`src/rtl/ram_fifo_ctrl.sv`:
```
// ram_fifo_ctrl: FIFO controller driving a single-port synchronous RAM.
// Reads take priority over writes on the shared RAM port. The head word is
// fetched into a registered PopData/PopValid output stage.
// Optional feature: define RAM_FIFO_CTRL_CLEAR_EN to add a synchronous Clear
// input that flushes the FIFO contents while retaining PopData.
module ram_fifo_ctrl #(
   parameter int DATA_WIDTH = 8,
   parameter int ADDR_WIDTH = 8
) (
   input  logic                  Clk,
   input  logic                  Reset,
`ifdef RAM_FIFO_CTRL_CLEAR_EN
   input  logic                  Clear,
`endif
   input  logic                  PushValid,
   output logic                  PushReady,
   input  logic [DATA_WIDTH-1:0] PushData,
   output logic                  PopValid,
   input  logic                  PopReady,
   output logic [DATA_WIDTH-1:0] PopData,
   output logic [ADDR_WIDTH:0]   Count,
   output logic                  Full,
   output logic                  Empty,
   output logic [ADDR_WIDTH-1:0] RamAddr,
   output logic                  RamWrite,
   output logic [DATA_WIDTH-1:0] RamInput,
   input  logic [DATA_WIDTH-1:0] RamOutput
);

   localparam int COUNT_W = ADDR_WIDTH + 1;
   localparam int DEPTH   = 1 << ADDR_WIDTH;

   typedef enum logic {IDLE, FETCH} state_t;

   state_t              state;
   logic [ADDR_WIDTH-1:0] wr_ptr;
   logic [ADDR_WIDTH-1:0] rd_ptr;
   logic [COUNT_W-1:0]    mem_count;
   logic                  flush;
   logic                  rd_issue;
   logic                  push_fire;
   logic                  pop_fire;

`ifdef RAM_FIFO_CTRL_CLEAR_EN
   assign flush = Reset || Clear;
`else
   assign flush = Reset;
`endif

   // A RAM read is started whenever the output stage is (or is about to be) free.
   assign rd_issue  = (state == IDLE) && (mem_count != '0) && (!PopValid || PopReady) && !flush;
   assign PushReady = !Full && !rd_issue && !flush;
   assign push_fire = PushValid && PushReady;
   assign pop_fire  = PopValid && PopReady;

   // Status flags derived from registered state only.
   assign Full  = (mem_count == COUNT_W'(DEPTH));
   assign Count = mem_count + COUNT_W'(state == FETCH) + COUNT_W'(PopValid);
   assign Empty = (Count == '0);

   // RAM port steering: the read address wins in an issue cycle, otherwise the write address.
   always_comb begin
      RamWrite = push_fire;
      RamInput = PushData;
      RamAddr  = wr_ptr;
      if (rd_issue) begin
         RamAddr = rd_ptr;
      end
   end

   // Pointer, occupancy, fetch state and output register updates.
   always_ff @(posedge Clk) begin
      if (Reset) begin
         wr_ptr    <= '0;
         rd_ptr    <= '0;
         mem_count <= '0;
         state     <= IDLE;
         PopValid  <= 1'b0;
         PopData   <= '0;
`ifdef RAM_FIFO_CTRL_CLEAR_EN
      end else if (Clear) begin
         wr_ptr    <= '0;
         rd_ptr    <= '0;
         mem_count <= '0;
         state     <= IDLE;
         PopValid  <= 1'b0;
`endif
      end else begin
         if (push_fire) begin
            wr_ptr    <= wr_ptr + ADDR_WIDTH'(1);
            mem_count <= mem_count + COUNT_W'(1);
         end else if (rd_issue) begin
            mem_count <= mem_count - COUNT_W'(1);
         end

         if (rd_issue) begin
            rd_ptr <= rd_ptr + ADDR_WIDTH'(1);
         end

         case (state)
            IDLE: begin
               if (rd_issue) begin
                  state <= FETCH;
               end
               if (pop_fire) begin
                  PopValid <= 1'b0;
               end
            end
            FETCH: begin
               PopData  <= RamOutput;
               PopValid <= 1'b1;
               state    <= IDLE;
            end
            default: state <= IDLE;
         endcase
      end
   end

endmodule
```
`config.mk`:
```
export PLATFORM = ihp-sg13g2
export DESIGN_NAME = ram_fifo_ctrl
export DESIGN_NICKNAME = d
export VERILOG_FILES = /design/src/rtl/ram_fifo_ctrl.sv
export SDC_FILE = /design/constraint.sdc
export NUM_CORES = 1
export LEC_CHECK = 0
export ABC_AREA = 1
export BUFFER_PORTS_ARGS = -buffer_cell sg13g2_buf_4
export CORE_MARGIN = 30
export CORE_UTILIZATION = 49
export DETAILED_ROUTE_END_ITERATION = 10
export PLACE_DENSITY = 0.85
export SLEW_MARGIN = 30
export SYNTH_ARGS = -nofsm -noshare
export SYNTH_HDL_FRONTEND = slang
export SYNTH_SLANG_ARGS = --single-unit
```
`constraint.sdc`:
```
create_clock -name Clk -period 1.4 [get_ports Clk]
set_input_delay 0.07 -clock Clk [delete_from_list [all_inputs] [get_ports Clk]]
set_output_delay 0.07 -clock Clk [all_outputs]
set_load 0.02 [all_outputs]
```
==> impl_metrics.py <==
metrics = {
    "timing": {
        "fanout_violations": 0,
        "tightest_slew_ns": 0.1976,
        "setup_tns_ns": -4.180,
        "worst_slack_ns": -0.4050,
        "fin_skew_ns": 0.01603,
        "fin_crit_ns": 1.805,
        "setup_viol": 21,
        "fin_crit_sh": 1.289,
        "max_freq_mhz": 554.0,
        "slew_viol_final": 0,
        "rsz0062_at_grt": "true",
        "slew-limit-headroom": 0.9212,
        "hold_viol_final": 0,
    },
    "synthesis": {
        "netlist_instances": 281,
        "ys_ff_latch": 35,
        "ys_types": 28,
        "synthTopCellsByArea": "dfrbpq_1 (44%), nor2_1 (7.3%), inv_1 (5.8%)",
        "yosysTopAreaCell": "dfrbpq_1",
        "synth-seq-area-share": 0.4426,
        "syn_area_per_cell_um2": 13.79,
        "netlist_area_um2": 3874,
        "ys.warnings.count": 1,
        "synth_top_area_frac": 0.4426,
    },
    "drt": {
        "post_drt_via_cell_ratio": 5.513,
        "drc": 0,
        "routedWlPerCell_um": 24.00,
        "drt-initial-drc-count": 189,
        "antenna_left": 0,
        "dr.pass1.iters": 4,
        "wl_metal2_um": 5647,
        "dr_wl_metal3_um": 4144,
        "via_count": 2536,
        "finalWirelength_um": 11040,
        "route.metal4.wl_um": 1223,
    },
    "clock_network": {
        "cts_sinks": 35,
        "cts_buffers": 9,
        "cts_tree": "done",
        "clk_latency_ns": 0.24,
        "cts_buffer_depth": 2,
        "h-tree-depth": 3,
        "path_clk_slew_ns": 0.06,
        "clockRootBuffer": "buf_4",
    },
    "critical_path": {
        "cp.required_ns": 1.50,
        "crit_family": "simple AND/OR/NAND/NOR gates",
        "critPathBufInv": 2,
        "critPathArrivalTime_ns": 1.91,
        "slowest_delay_ns": 0.20,
        "end_kind": "flip-flop",
        "worstPathCellList": "buf_2, nor2_2, nand2_2, nor2_2, nand2_2, nand2_2, nand3_1, buf_8, nor2_1, nor2_2, nor2b_2, nand2_2, nand2b_2, nand2_1, nand2_1, nand2_2, nor2_2, nor3_2",
        "crit_path_top_delay_cell": "dfrbpq_2",
        "cpMostUsedCell": "nand2_2",
        "startpoint_type": "flip-flop",
        "criticalPathCategory": "flip-flop to flip-flop",
        "crit_fanout": 6,
    },
    "layout": {
        "fillers": 272,
        "multi_input_area_um2": 1990,
        "drive_gt1_frac": 0.3457,
        "layout.core_utilization": 0.7942,
        "fin_area_um2": 6098,
        "seq_area_um2": 1724,
        "area_growth_pct": 57.42,
        "finalNetCount": 475,
        "diodes": 0,
    },
    "pwr": {
        "intPower_mw": 3.276,
        "switching_share": 0.3544,
        "clock_power_share": 0.104,
        "combPwrFrac": 0.543,
        "p_sw_mw": 1.798,
        "power.density_nw_per_um2": 832.0,
        "irDropWorstVdd_mv": 7.323,
        "power_frac_seq": 0.353,
        "power_leakage_nw": 160.4,
    },
    "placed_design": {
        "placed_area_um2": 5162,
        "port_buffers": 41,
        "dp_worst_setup_slack_ns": -0.1660,
        "place_hpwl_um": 7013,
        "globalplace.congestion": 0.5199,
    },
    "global_routing": {
        "antenna_found_initial": 0,
        "grt_first_pass_wirelength_um": 15520,
        "grt-ovfl-total": 0,
        "grt_pass1_vias": 2394,
        "grt_max_degree": 9,
        "globalRouteTotalUtil": 0.06259,
    },
    "die": {
        "core-area_um2": 7679,
        "nWellTaps": 0,
        "dieArea_um2": 22180,
        "ios": 58,
        "start_util": 0.5045,
        "die_w_um": 148.9,
        "rows": 23,
        "die_h_um": 148.9,
    },
    "outcome": {
        "outcome": "finished with violations",
        "violations": "setup timing",
    },
    "flow_run": {
        "cap_violations": 0,
    },
    "worst_hold_path": {
        "holdCritPathClass": "input pin to flip-flop",
    },
}
[metal layers]
metal | GRT usage | share of wire | vias to the layer above
Metal5 | 0 | 0.0024 | -
Metal4 | 0.005944 | 0.11 | 2
Metal3 | 0.08473 | 0.38 | 187
Metal2 | 0.1701 | 0.51 | 1111
Metal1 | - | - | 1236
[kinds of logic (layout without fill, tap and decap cells)]
logic type      count (synthesis)  in the layout  synth area share
other cells                     1             35          0.001874
compound gates                 47             47            0.1129
simple gates                  119            119            0.2721
flops                          35             35            0.4426
xor+xnor                       18             18           0.06745
mux                             2              2          0.009368
buf+inv                        59            204           0.09368
[registers in the layout, indices dropped and copies added (netlist names)]
| register | cells |
|---|---|
| wr_ptr | 8 |
| PopData | 8 |
| rd_ptr | 8 |
| state | 1 |
| mem_count | 9 |
| PopValid | 1 |
[what timing repair did]
action | 4_1_cts | 5_1_grt
gates resized for setup | 43 | 50
setup endpoints to repair | 21 | 38
hold buffers | 3 | 3
hold endpoints to repair | 3 | 3
pin swaps | 18 | 22
setup buffers | 29 | 17
[path summary, 6_finish.rpt]
kind | depth (start not counted) | slack, ns | from | to
hold / removal | 3 | 0.01 | RamOutput[2] | PopData[2]$_SDFFE_PP0P_
hold reg to reg | 1 | 0.31 | wr_ptr[7]$_SDFFE_PP0P_ | wr_ptr[7]$_SDFFE_PP0P_
setup / recovery | 18 | -0.41 | mem_count[0]$_SDFFE_PP0P_ | mem_count[8]$_SDFFE_PP0P_
setup reg to reg | 18 | -0.41 | mem_count[0]$_SDFFE_PP0P_ | mem_count[8]$_SDFFE_PP0P_
[per-stage QoR]
step	hold slack [ns]	power, mW	std cells
finish	0.01210	5.074	460
floorplan	0.1690	3.008	315
global placement	0.1401	3.855	409
detailed placement	0.1401	3.928	409
CTS	0.0003757	4.724	454
global route	0.004274	5.329	460
[power by group through the flow]
stage                     Combinational [mW]  Sequential, mW  Clock, mW
after global routing                    2.95            1.80      0.571
final                                   2.75            1.79      0.528
after CTS                               2.42            1.78      0.524
after global placement                  2.06            1.79          0
after detailed placement                2.13            1.80          0
after floorplan                         1.16            1.85          0
[tightest hold or removal path, cell delays in order]
cell and delay (ns):
buf_4 0.06, inv_1 0.03, a21oi_1 0.05
[final cells by class]
cell class | instances | area share
Inverter | 43 | 0.04403
Timing Repair Buffer | 145 | 0.2770
Multi-Input combinational cell | 186 | 0.3264
Clock inverter | 5 | 0.004463
Tie cell | 35 | 0.04165
Clock buffer | 11 | 0.02380
Sequential cell | 35 | 0.2827
[synth_stat cells (all sizes together)]
cell type / instances
dfrbpq: 35
inv: 43
and2: 2
nor2b: 9
nor4: 2
nand3: 6
nand2b: 2
xor2: 3
xnor2: 15
nor3: 22
a21oi: 25
nand3b: 1
nand2: 31
o21ai: 21
mux2: 2
a221oi: 1
tiehi: 1
buf: 16
nor2: 44
[cell usage in the layout (no fill, tap or decap), types with 9 or more instances in the layout]
cell      instances
a21oi_1          20
buf_1            72
buf_2            18
buf_4            45
buf_8            13
dfrbpq_1         30
inv_1            41
nand2_1           9
nand2_2          22
nor2_1           22
nor2_2           22
nor3_1           12
nor3_2           10
o21ai_1          21
tiehi            35
xnor2_1          15
Power figures use the tool's default switching activity.
